File: config.mk
export PLATFORM = ihp-sg13g2
export DESIGN_NAME = deserializer
export DESIGN_NICKNAME = d
export VERILOG_FILES = /design/src/rtl/deserializer_pkg.sv /design/src/rtl/deserializer.sv
export SDC_FILE = /design/constraint.sdc
export NUM_CORES = 1
export LEC_CHECK = 0
export BUFFER_PORTS_ARGS = -buffer_cell sg13g2_buf_2
export CAP_MARGIN = 20
export CORE_AREA = 20 20 83 86
export CTS_BUF_LIST = sg13g2_buf_4 sg13g2_buf_8
export DETAILED_ROUTE_END_ITERATION = 6
export DIE_AREA = 0 0 103 106
export GPL_TIMING_DRIVEN = 1
export PLACE_DENSITY = 0.69
export SYNTH_ARGS = -nofsm -noshare
export SYNTH_HDL_FRONTEND = slang
export SYNTH_SLANG_ARGS = --single-unit
File: constraint.sdc
create_clock -name in_clock -period 1.25 [get_ports in_clock]
set_input_delay 0.125 -clock in_clock [delete_from_list [all_inputs] [get_ports in_clock]]
set_output_delay 0.125 -clock in_clock [all_outputs]
set_load 0.05 [all_outputs]
File: src/rtl/deserializer_pkg.sv
// Shared serial-link definitions: FSM state encodings, default word width and bit-order constants.
package deserializer_pkg;

  typedef enum logic [1:0] {
    IDLE   = 2'd0,
    SHIFT  = 2'd1,
    PARITY = 2'd2
  } state_e;

  localparam int DEFAULT_WIDTH = 8;

  // Bit-order selectors, common to the serializer and deserializer
  localparam bit ORDER_MSB_FIRST = 1'b1;
  localparam bit ORDER_LSB_FIRST = 1'b0;

endpackage

File: src/rtl/deserializer.sv
// Serial-to-parallel word rebuilder with a single valid/ready holding register and overflow flag.
// Optional even-parity frame bit is enabled by defining DESERIALIZER_PARITY_EN.
module deserializer
  import deserializer_pkg::*;
#(
  parameter int WIDTH     = DEFAULT_WIDTH,
  parameter bit MSB_FIRST = ORDER_MSB_FIRST
) (
  input  logic             in_clock,
  input  logic             in_reset,
  input  logic             in_enable,
  input  logic             in_bit,
  input  logic             in_ready,
  output logic [WIDTH-1:0] out_data,
  output logic             out_valid,
  output logic             out_overflow,
  output logic             out_parity_error,
  output logic             out_busy
);

  localparam int CW = $clog2(WIDTH + 1);
  localparam logic [CW-1:0] LAST_DATA = CW'(WIDTH - 1);

  state_e           state_q;
  logic [CW-1:0]    bitCount_q;
  logic [WIDTH-1:0] shiftReg_q;
  logic [WIDTH-1:0] shiftReg_d;
  logic [WIDTH-1:0] outData_q;
  logic             outValid_q;
  logic             overflow_q;

  // Word including the bit sampled this edge, so completion can load it directly
  assign shiftReg_d = MSB_FIRST ? {shiftReg_q[WIDTH-2:0], in_bit}
                                : {in_bit, shiftReg_q[WIDTH-1:1]};

`ifdef DESERIALIZER_PARITY_EN
  logic parityErr_q;
`endif

  always_ff @(posedge in_clock) begin
    if (in_reset) begin
      state_q    <= IDLE;
      bitCount_q <= '0;
      shiftReg_q <= '0;
      outData_q  <= '0;
      outValid_q <= 1'b0;
      overflow_q <= 1'b0;
`ifdef DESERIALIZER_PARITY_EN
      parityErr_q <= 1'b0;
`endif
    end else begin
      overflow_q <= 1'b0;
      if (outValid_q && in_ready) begin
        outValid_q <= 1'b0;
      end
      if (in_enable) begin
        case (state_q)
          IDLE, SHIFT: begin
            shiftReg_q <= shiftReg_d;
            if (bitCount_q == LAST_DATA) begin
`ifdef DESERIALIZER_PARITY_EN
              bitCount_q <= bitCount_q + 1'b1;
              state_q    <= PARITY;
`else
              bitCount_q <= '0;
              state_q    <= IDLE;
              outData_q  <= shiftReg_d;
              outValid_q <= 1'b1;
              overflow_q <= outValid_q && !in_ready;
`endif
            end else begin
              bitCount_q <= bitCount_q + 1'b1;
              state_q    <= SHIFT;
            end
          end
`ifdef DESERIALIZER_PARITY_EN
          PARITY: begin
            // Word is delivered even when the parity check fails
            bitCount_q  <= '0;
            state_q     <= IDLE;
            outData_q   <= shiftReg_q;
            outValid_q  <= 1'b1;
            overflow_q  <= outValid_q && !in_ready;
            parityErr_q <= ^{shiftReg_q, in_bit};
          end
`endif
          default: begin
            bitCount_q <= '0;
            state_q    <= IDLE;
          end
        endcase
      end
    end
  end

  assign out_data     = outData_q;
  assign out_valid    = outValid_q;
  assign out_overflow = overflow_q;
  assign out_busy     = (bitCount_q != '0);

`ifdef DESERIALIZER_PARITY_EN
  assign out_parity_error = parityErr_q;
`else
  assign out_parity_error = 1'b0;
`endif

endmodule

Word-level counts from Yosys, hierarchy flattened --
Cells that the tools add are included. W data, S select, Z words.
Cells by class: add/sub/neg operators 1, equality and inequality tests 2, multiplexer cells 8, bitwise logic cells 3, reduce and logical (&&, ||, !) cells 9
Operators by type and width (count):
- $mux W4 | 2
- $mux W1 | 5
- $add A4 B1 Y4 const B | 1
- $eq A4 B3 Y1 const B | 1
- $reduce_bool A4 Y1 | 1
- $reduce_or A4 Y1 | 1
- $not A1 Y1 | 3
- $reduce_and A3 Y1 | 1
- $eq A2 B1 Y1 const B | 1
- $logic_and A1 B1 Y1 | 2
- $logic_not A2 Y1 | 1
- $mux W2 | 1
- $reduce_and A2 Y1 | 1
- $reduce_or A2 Y1 | 1
- $logic_not A1 Y1 | 1
Storage, ports and cells: register bits 23, input bits 5, output and inout port bits 12, word-level logic and storage cells 29

Longest topological paths before layout --
Gate-level depths: netlist of the first run.
word-level depth 5, depth in mapped cells 4, mapped depth without buffers 3

Worst setup path before layout of the first run --
OpenSTA, ideal clock, no wires.
kind reg-to-reg, from register bitCount_q[0], to register outData_q[0], in the netlist out_data[0], setup time 0.122 ns, arrival time 0.767 ns, required time 1.128 ns, path slack 0.361 ns, cell stages (with the launch flop) 4, path buffers 0, period minus slack after synthesis 0.889 ns, cell sequence dfrbpq_1 nand4_1 nor2_2 mux2_1
Between the ends: cells in the longest elaborated chain, start to end 2
Ends and longest elaborated chain:
- start: declaration | line deserializer.sv:25 | logic [CW-1:0] bitCount_q;
- start signal: assignment | line deserializer.sv:72 | bitCount_q <= bitCount_q + 1'b1;
- $eq A4 B3 Y1 | line deserializer.sv:60 | if (bitCount_q == LAST_DATA) begin
- $reduce_and A3 Y1 (no source line)
- end signal: assignment | line deserializer.sv:67 | outData_q <= shiftReg_d;
- end: declaration | line deserializer.sv:28 | logic [WIDTH-1:0] outData_q;
Every way passes these cells. A chain may end at the register's enable or synchronous reset.

Final worst setup path of the first run --
from register bitCount_q[0], to register outData_q[6], in the netlist out_data[6]
Same word-level chain as after synthesis.

==> impl_metrics.toml, run 1 <==
[run_status]
outcome = "complete, no violations"

[logic_synthesis]
synthDistinctLibCells = 20
synth_area_sq_mm = 0.00174
synth-seq-area-share = 0.590
syn-instance-count = 91
yosysTopAreaCellShare = 0.590
syn_area_per_cell_sq_um = 19.2
synth_area_leaders = "dfrbpq_1 59%, nor2b_1 8.8%, mux2_1 8.3%"
ys_seq_elements = 21
yosysTopAreaCell = "dfrbpq_1"
yosysWarnings = 1

[sta]
setup_tns_ns = 0
maxSlewViolCount = 0
drv_fanout = 0
max_clock_freq_mhz = 991
hold-worst-slack_ns = 0.0743
relSlewSlack = 0.906
rsz0062_at_grt = "no"
finalHoldViolCount = 0
fin_skew_ns = 0.00467
setup_ws_ns = 0.241
setup-violations-final = 0
post-route-period-util = 0.807
worst_pin_slew_ns = 0.236
fin_crit_ns = 1.01

[floorplanning]
design.core.area_sq_mm = 0.00377
io_pins = 17
die_height_um = 106
taps = 0
row_count = 16
start_util = 0.462
die_w_um = 103
dieArea_sq_mm = 0.0109

[clocking]
cts_resized = 0
clock-sinks = 21
cts_tree = "done"
hold_buffers = 0
postCtsSetupRepairBufs = 0
cts_buffers = 5
clk-insertion-delay-late_ns = 0.19
cts_buffer_depth = 2
cts_root_buf = "buf_4"
htreeDepth = 2
clk_pin_slew_ns = 0.04

[pwr]
power.clock.fraction = 0.234
internal_power_mw = 1.10
vdd_ir_drop_max_mv = 2.43
switching_share = 0.149
power_switching_mw = 0.191
power.share.sequential = 0.719
leakage_nw = 112
combPwrFrac = 0.047
p_per_area_mw_per_mm2 = 614

[routing]
avgRoutedWirePerCell_um = 17.9
drtIter0Drc = 30
drc = 0
wl_metal4_um = 0
vias_per_cell = 4.55
vias = 610
routed_wl_um = 2400
antenna_violating_nets_post_route = 0
drt-metal2-wl_um = 1430
drtPass1Iterations = 3
metal3WireLength_um = 976

[critical_path]
worstPathArrival_ns = 1.08
path_max_fanout = 8
reg2reg_slack_ns = 0.24
start_kind = "register"
worstPathRequired_ns = 1.32
cp-end-kind = "register"
crit_type = "reg2reg"

[global_routing]
grtUsageTotal = 0.0354
grt_overflow_total = 0
antenna_found_initial = 0
grt_pass1_wl_um = 3970
grt_pass1_vias = 669
grt_max_degree = 9

[cells_and_area]
multi_input_area_sq_um = 640
layout.cells.non_filler = 134
fin_area_sq_mm = 0.00210
drive_gt1_frac = 0.157
final_cell_mix = "21 x dfrbpq_1, 21 x tiehi, 17 x nor2b_1"
area_growth_pct = 20.3
diodes = 0
nets = 138
regArea_sq_mm = 0.00103
n_fill_cell = 217

[flow_run]
maxCapViolCount = 0

[hold_path]
worst_hold_path_type = "in2reg"

[placed_design]
port_buffers = 15
placed_area_sq_mm = 0.00201
place_worst_setup_slack_ns = 0.239
gp_congestion = 0.473
dpl.hpwl_um = 1860
placedCellCount = 126
-- layer usage --
metal,share of wire,GRT usage
Metal2,0.59,0.0979
Metal3,0.41,0.0507
Metal4,0,0
Metal5,0,0
-- worst max-delay path: stages, from the launching register on --
cell and delay, ns:
dfrbpq_1 0.23, nand4_1 0.19, nor2_2 0.25, mux2_1 0.22
-- layout make-up --
| class | count | area share |
|---|---|---|
| Clock buffer | 5 | 0.0346 |
| Clock inverter | 3 | 0.00779 |
| Multi-Input combinational cell | 62 | 0.305 |
| Sequential cell | 21 | 0.490 |
| Tie cell | 22 | 0.0761 |
| Timing Repair Buffer | 21 | 0.0856 |
-- power groups by stage --
stage | Combinational [mW] | Clock [mW] | Sequential, mW
floorplan | 0.0491 | 0 | 0.935
global placement | 0.0596 | 0 | 0.935
detailed placement | 0.0598 | 0 | 0.936
CTS | 0.0600 | 0.318 | 0.924
global route | 0.0672 | 0.340 | 0.924
finish | 0.0603 | 0.302 | 0.925
-- kinds of logic (layout without fill, tap and decap cells) --
family	after synthesis	in the layout	share of synthesized area
xor gates and xnor gates	3	3	0.0250
muxes	8	8	0.0832
buffers and inverters	6	29	0.0343
AOI/OAI and AO/OA	8	8	0.0416
and+or+nand+nor	43	43	0.217
DFF	21	21	0.590
other	2	22	0.00832
-- flip-flops by register name (all words and copies together) (netlist names) --
name,flops
out_data,8
out_overflow,1
out_valid,1
shiftReg_q,7
bitCount_q,4
-- synth_stat cells --
cell type	number
xnor2_1	1
or2_1	1
dfrbpq_1	21
a21oi_1	8
nand3_1	1
buf_8	1
tiehi	1
and2_1	1
xor2_1	2
nand4_1	1
nor3_1	1
nand2_1	8
mux2_1	8
tielo	1
nor2_2	1
nor2_1	3
or4_1	1
nand2b_1	8
nor2b_1	17
buf_1	5
-- stage by stage --
step                power (mW)   util
detailed placement       0.996  0.532
finish                    1.29  0.556
floorplan                0.984      -
global route              1.33  0.556
global placement         0.995  0.532
CTS                       1.30  0.556
-- final timing paths --
kind	from	to	cells past startpoint
worst max register to register	bitCount_q[0]	out_data[6]	3
worst max-delay path	bitCount_q[0]	out_data[6]	3
worst min register to register	out_valid	out_overflow	2
worst min-delay path	in_reset	out_valid	2
Note: power is estimated with default switching activity, not from simulation.
==> run 2, diff against run 1 <==
--- a/config.mk
+++ b/config.mk
@@ -5,6 +5,7 @@
 export SDC_FILE = /design/constraint.sdc
 export NUM_CORES = 1
 export LEC_CHECK = 0
+export ABC_AREA = 1
 export BUFFER_PORTS_ARGS = -buffer_cell sg13g2_buf_2
 export CAP_MARGIN = 20
 export CORE_AREA = 20 20 83 86
==> constraint.sdc (replaced) <==
create_clock -name in_clock -period 1.06 [get_ports in_clock]
set_input_delay 0.106 -clock in_clock [delete_from_list [all_inputs] [get_ports in_clock]]
set_output_delay 0.106 -clock in_clock [all_outputs]
set_load 0.05 [all_outputs]
==> impl_metrics.toml, run 2 <==
[logic_synthesis]
syn-instance-count = 103
syn_area_per_cell_sq_um = 16.7
synth.mux.area_fraction = 0
synth_compound_area_frac = 0.0842
yosysTopAreaCell = "dfrbpq_1"
synthDistinctLibCells = 20
synthXorXnorAreaFrac = 0
synth_area_sq_mm = 0.00172
yosys.cell_count.top_type = "dfrbpq_1"
synthTopCellsByCount = "21 x dfrbpq_1, 11 x inv_1, 9 x nand2b_1, 9 x nand3_1"
synth-seq-area-share = 0.597
yosysWarnings = 1
synthSimpleGateAreaFrac = 0.240
yosys_most_used_dff = "dfrbpq_1"
ys_seq_elements = 21
synth_area_leaders = "dfrbpq_1 60%, nand2b_1 4.7%, nand3_1 4.7%"
yosysTopAreaCellShare = 0.597
synth_comb_area_leader = "simple AND/OR/NAND/NOR gates"

[sta]
worst_pin_slew_ns = 0.151
drv_fanout = 0
finalHoldViolCount = 0
setup-violations-final = 0
hold-worst-slack_ns = 0.0789
fin_crit_ns = 0.871
setup_tns_ns = 0
fin_skew_ns = 0.00302
relSlewSlack = 0.940
post-route-period-util = 0.822
setup_ws_ns = 0.189
max_clock_freq_mhz = 1150
rsz0062_at_grt = "no"
maxSlewViolCount = 0

[critical_path]
cp_common_cell = "nand2_2"
worstSetupStartpoint = "bitCount_q[0]"
rr_endpoint = "out_data[5]"
reg2reg_slack_ns = 0.19
start_kind = "register"
crit_buf_inv = 1
critical_path.max_stage_delay_ns = 0.20
reg2reg_depth = 6
worstPathArrival_ns = 0.94
cpMaxStageDelayCell = "dfrbpq_1"
worstReg2RegStart = "bitCount_q[0]"
path_delay_family = "simple AND/OR/NAND/NOR gates"
cp-end-kind = "register"
path_max_fanout = 8
worstPathCellList = "nand2_2, nor2b_2, nand2_2, buf_1, nand2b_1, nor2b_1"
crit_type = "reg2reg"
worstPathRequired_ns = 1.12

[floorplanning]
die_height_um = 106
design.core.area_sq_mm = 0.00377
row_count = 16
die_w_um = 103
start_util = 0.457
io_pins = 17
dieArea_sq_mm = 0.0109
taps = 0

[clocking]
cts_tree = "done"
clock-sinks = 21
cts_buffer_depth = 2
cts_root_buf = "buf_4"
cts_resized = 0
hold_buffers = 0
postCtsSetupRepairBufs = 0
htreeDepth = 2
clk_pin_slew_ns = 0.04
cts_buffers = 5
clk-insertion-delay-late_ns = 0.19

[global_routing]
grt_overflow_total = 0
antenna_found_initial = 0
grt_max_degree = 9
grtUsageTotal = 0.0388
grt_pass1_wl_um = 4330
grt_pass1_vias = 687

[cells_and_area]
postLayoutCoreUtil = 0.554
area_growth_pct = 21.3
n_fill_cell = 219
drive_gt1_frac = 0.169
nets = 152
diodes = 0
multi_input_area_sq_um = 559
largest_reg_flops = 8
regArea_sq_mm = 0.00103
final_cell_mix = "21 x dfrbpq_1, 21 x tiehi, 15 x buf_2"

[pwr]
p_per_area_mw_per_mm2 = 735
leakage_nw = 112
vdd_ir_drop_max_mv = 3.56
total_power_mw = 1.54

[routing]
wl_metal4_um = 97
drtPass1Iterations = 4
drt-metal2-wl_um = 1420
antenna_violating_nets_post_route = 0
routed_wl_um = 2720
vias = 704
metal3WireLength_um = 1200
drc = 0
avgRoutedWirePerCell_um = 18.4
drtIter0Drc = 50
vias_per_cell = 4.76
top_layer = "Metal4"

[hold_path]
min_to = "bitCount_q[3]"
hp-start = "in_reset"
whs_path_depth = 2
worst_hold_path_type = "in2reg"

[placed_design]
port_buffers = 15
gp_congestion = 0.476
place_worst_setup_slack_ns = 0.205
dpl.hpwl_um = 2180

[flow_run]
maxCapViolCount = 0

[run_status]
outcome = "complete, no violations"
[run 2: cell types whose count changed in the layout (fill, tap and decap cells not counted), sizes merged, moves of 2 or more]
cell   change
inv       +12
nor3       +3
nand2      +2
xor2       -2
mux2       -8
o21ai      +8
nand3      +8
nor2b      -8
[run 2: how the worst max path moves through the flow]
stage | to | depth (start not counted)
floorplan | out_data[0] | 5
detailed placement | out_data[7] | 6
global route | out_data[4] | 6
finish | out_data[5] | 6
global placement | out_data[3] | 6
CTS | out_data[5] | 6
[run 2: layer usage]
layer,track usage,up-vias
Metal1,-,409
Metal2,0.102,280
Metal3,0.0596,15
Metal4,0,0
Metal5,0,-
[run 2: metrics by stage]
step | area [sq um] | std cells
floorplan | 1870 | 123
global placement | 2000 | 140
detailed placement | 2000 | 140
CTS | 2090 | 148
global route | 2090 | 148
finish | 2090 | 148
[run 2: final cells by class]
type | count | area share
timing repair buffer | 22 | 0.0894
clock inverter | 3 | 0.00781
sequential | 21 | 0.492
tie | 22 | 0.0764
multi-input combinational | 63 | 0.267
inverter | 12 | 0.0321
clock buffer | 5 | 0.0347
[run 2: report_power, final]
group | switching, mW | internal [mW]
sequential | 0.00751 | 1.09
clock | 0.175 | 0.182
combinational | 0.0536 | 0.0233
[run 2: logic make-up (layout without fill, tap and decap cells)]
| family | count (synthesis) | count (layout) |
|---|---|---|
| compound gates | 16 | 16 |
| other cells | 2 | 22 |
| buf+inv | 17 | 42 |
| flops | 21 | 21 |
| simple gates | 47 | 47 |
==> run 3, diff against run 2 <==
==> constraint.sdc (replaced) <==
create_clock -name in_clock -period 0.85 [get_ports in_clock]
set_input_delay 0.085 -clock in_clock [delete_from_list [all_inputs] [get_ports in_clock]]
set_output_delay 0.085 -clock in_clock [all_outputs]
set_load 0.05 [all_outputs]
==> impl_metrics.toml, run 3 (synthesis gave the netlist of run 2 again) <==
[pwr]
p_per_area_mw_per_mm2 = 903
power.clock.fraction = 0.232
power_switching_mw = 0.293
leakage_nw = 111
internal_power_mw = 1.63
power.share.sequential = 0.717
combPwrFrac = 0.050
vdd_ir_drop_max_mv = 6.44
switching_share = 0.153

[floorplanning]
dieArea_sq_mm = 0.0109
row_count = 16
die_w_um = 103
start_util = 0.457
io_pins = 17
taps = 0
die_height_um = 106
design.core.area_sq_mm = 0.00377

[placed_design]
port_buffers = 15
dpl.hpwl_um = 2000
gp_congestion = 0.474

[cells_and_area]
nets = 154
final_common_cell = "tiehi"
multi_input_area_sq_um = 559
n_fill_cell = 219
diodes = 0
final_cell_mix = "21 x tiehi, 20 x buf_2, 19 x dfrbpq_1"
drive_gt1_frac = 0.220
largest_reg_flops = 8
area_growth_pct = 23.3
regArea_sq_mm = 0.00103

[routing]
antenna_violating_nets_post_route = 0
drt-metal2-wl_um = 1380
vias = 680
top_layer = "Metal4"
wl_metal4_um = 39
metal3WireLength_um = 1140
drtPass1Iterations = 4
drc = 0
routed_wl_um = 2560
vias_per_cell = 4.53
drtIter0Drc = 44
avgRoutedWirePerCell_um = 17.0

[global_routing]
grt_overflow_total = 0
grtUsageTotal = 0.0368
antenna_found_initial = 0
grt_pass1_wl_um = 4070
grt_max_degree = 9
grt_pass1_vias = 700

[sta]
fin_skew_ns = 0.00291
relSlewSlack = 0.945
setup_tns_ns = 0
fin_crit_ns = 0.768
post-route-period-util = 0.904
maxSlewViolCount = 0
worst_pin_slew_ns = 0.138
hold-worst-slack_ns = 0.0531
finalHoldViolCount = 0
setup-violations-final = 0
drv_fanout = 0
max_clock_freq_mhz = 1300

[critical_path]
reg2reg_depth = 6
crit_type = "reg2reg"
reg2reg_slack_ns = 0.08
rr_endpoint = "out_data[1]"
path_max_fanout = 8
start_kind = "register"
worstReg2RegStart = "bitCount_q[0]"
worstPathRequired_ns = 0.92
worstPathArrival_ns = 0.83
cp-end-kind = "register"

[clocking]
hold_buffers = 0
clk-insertion-delay-late_ns = 0.19
cts_buffer_depth = 2
cts_root_buf = "buf_4"
clk_pin_slew_ns = 0.04
cts_tree = "done"
cts_buffers = 5
clock-sinks = 21
htreeDepth = 2

[run_status]
outcome = "complete, no violations"

[hold_path]
whs_path_depth = 2
hp-start = "in_reset"
worst_hold_path_type = "in2reg"
min_to = "out_valid"

[flow_run]
maxCapViolCount = 0
## run 3: changes by cell type in the layout (fill, tap and decap cells not counted)
| cell | change |
|---|---|
| buf_2 | +5 |
| buf_1 | -4 |
| dfrbpq_1 | -2 |
| dfrbpq_2 | +2 |
| buf_4 | +1 |
## run 3: worst max-delay path by stage
stage	end	slack, ns	cells past startpoint	startpoint
after global routing	out_data[5]	-0.005	6	bitCount_q[0]
after CTS	out_data[0]	0.03	6	bitCount_q[0]
after global placement	out_data[3]	0.08	6	bitCount_q[0]
after detailed placement	out_data[0]	0.04	6	bitCount_q[0]
final	out_data[1]	0.08	6	bitCount_q[0]
after floorplan	out_data[0]	0.10	5	bitCount_q[2]
## run 3: worst max-delay path: stages (launching register included)
cell	delay, ns
dfrbpq_2	0.20
nand2_2	0.06
nor2b_2	0.07
nand2_2	0.07
buf_4	0.10
nand2b_1	0.04
nor2b_1	0.10
## run 3: final cells by class
class	instances	area share
Clock buffer	5	0.0342
Clock inverter	3	0.00769
Inverter	12	0.0316
Multi-Input combinational cell	63	0.263
Sequential cell	21	0.486
Tie cell	22	0.0751
Timing Repair Buffer	24	0.102
## run 3: per-layer routing
metal,track usage,vias to the layer above
Metal1,-,414
Metal2,0.0975,262
Metal3,0.0560,4
Metal4,0,0
Metal5,0,-
## run 3: metrics by stage
stage | util | power, mW | setup WS (ns) | std cells | cell area (sq um)
6_report | 0.563 | 1.92 | 0.0817 | 150 | 2120
5_1_grt | 0.563 | 1.99 | -0.00518 | 150 | 2120
4_1_cts | 0.559 | 1.93 | 0.0271 | 149 | 2110
3_5_place_dp | 0.536 | 1.49 | 0.0438 | 141 | 2020
3_3_place_gp | 0.536 | 1.48 | 0.0784 | 141 | 2020
2_1_floorplan | - | 1.46 | 0.104 | 123 | 1870
## run 3: power by group through the flow
stage          Combinational, mW  Sequential, mW  Clock [mW]
2_1_floorplan             0.0732            1.39           0
3_3_place_gp              0.0946            1.39           0
3_5_place_dp              0.0956            1.39           0
4_1_cts                   0.0959            1.37       0.459
5_1_grt                    0.110            1.38       0.500
6_report                  0.0968            1.38       0.445
## run 3: repair_timing
action	in CTS	in global routing
gates resized for setup	0	4
setup buffers	0	1
endpoints found under the setup margin	0	8
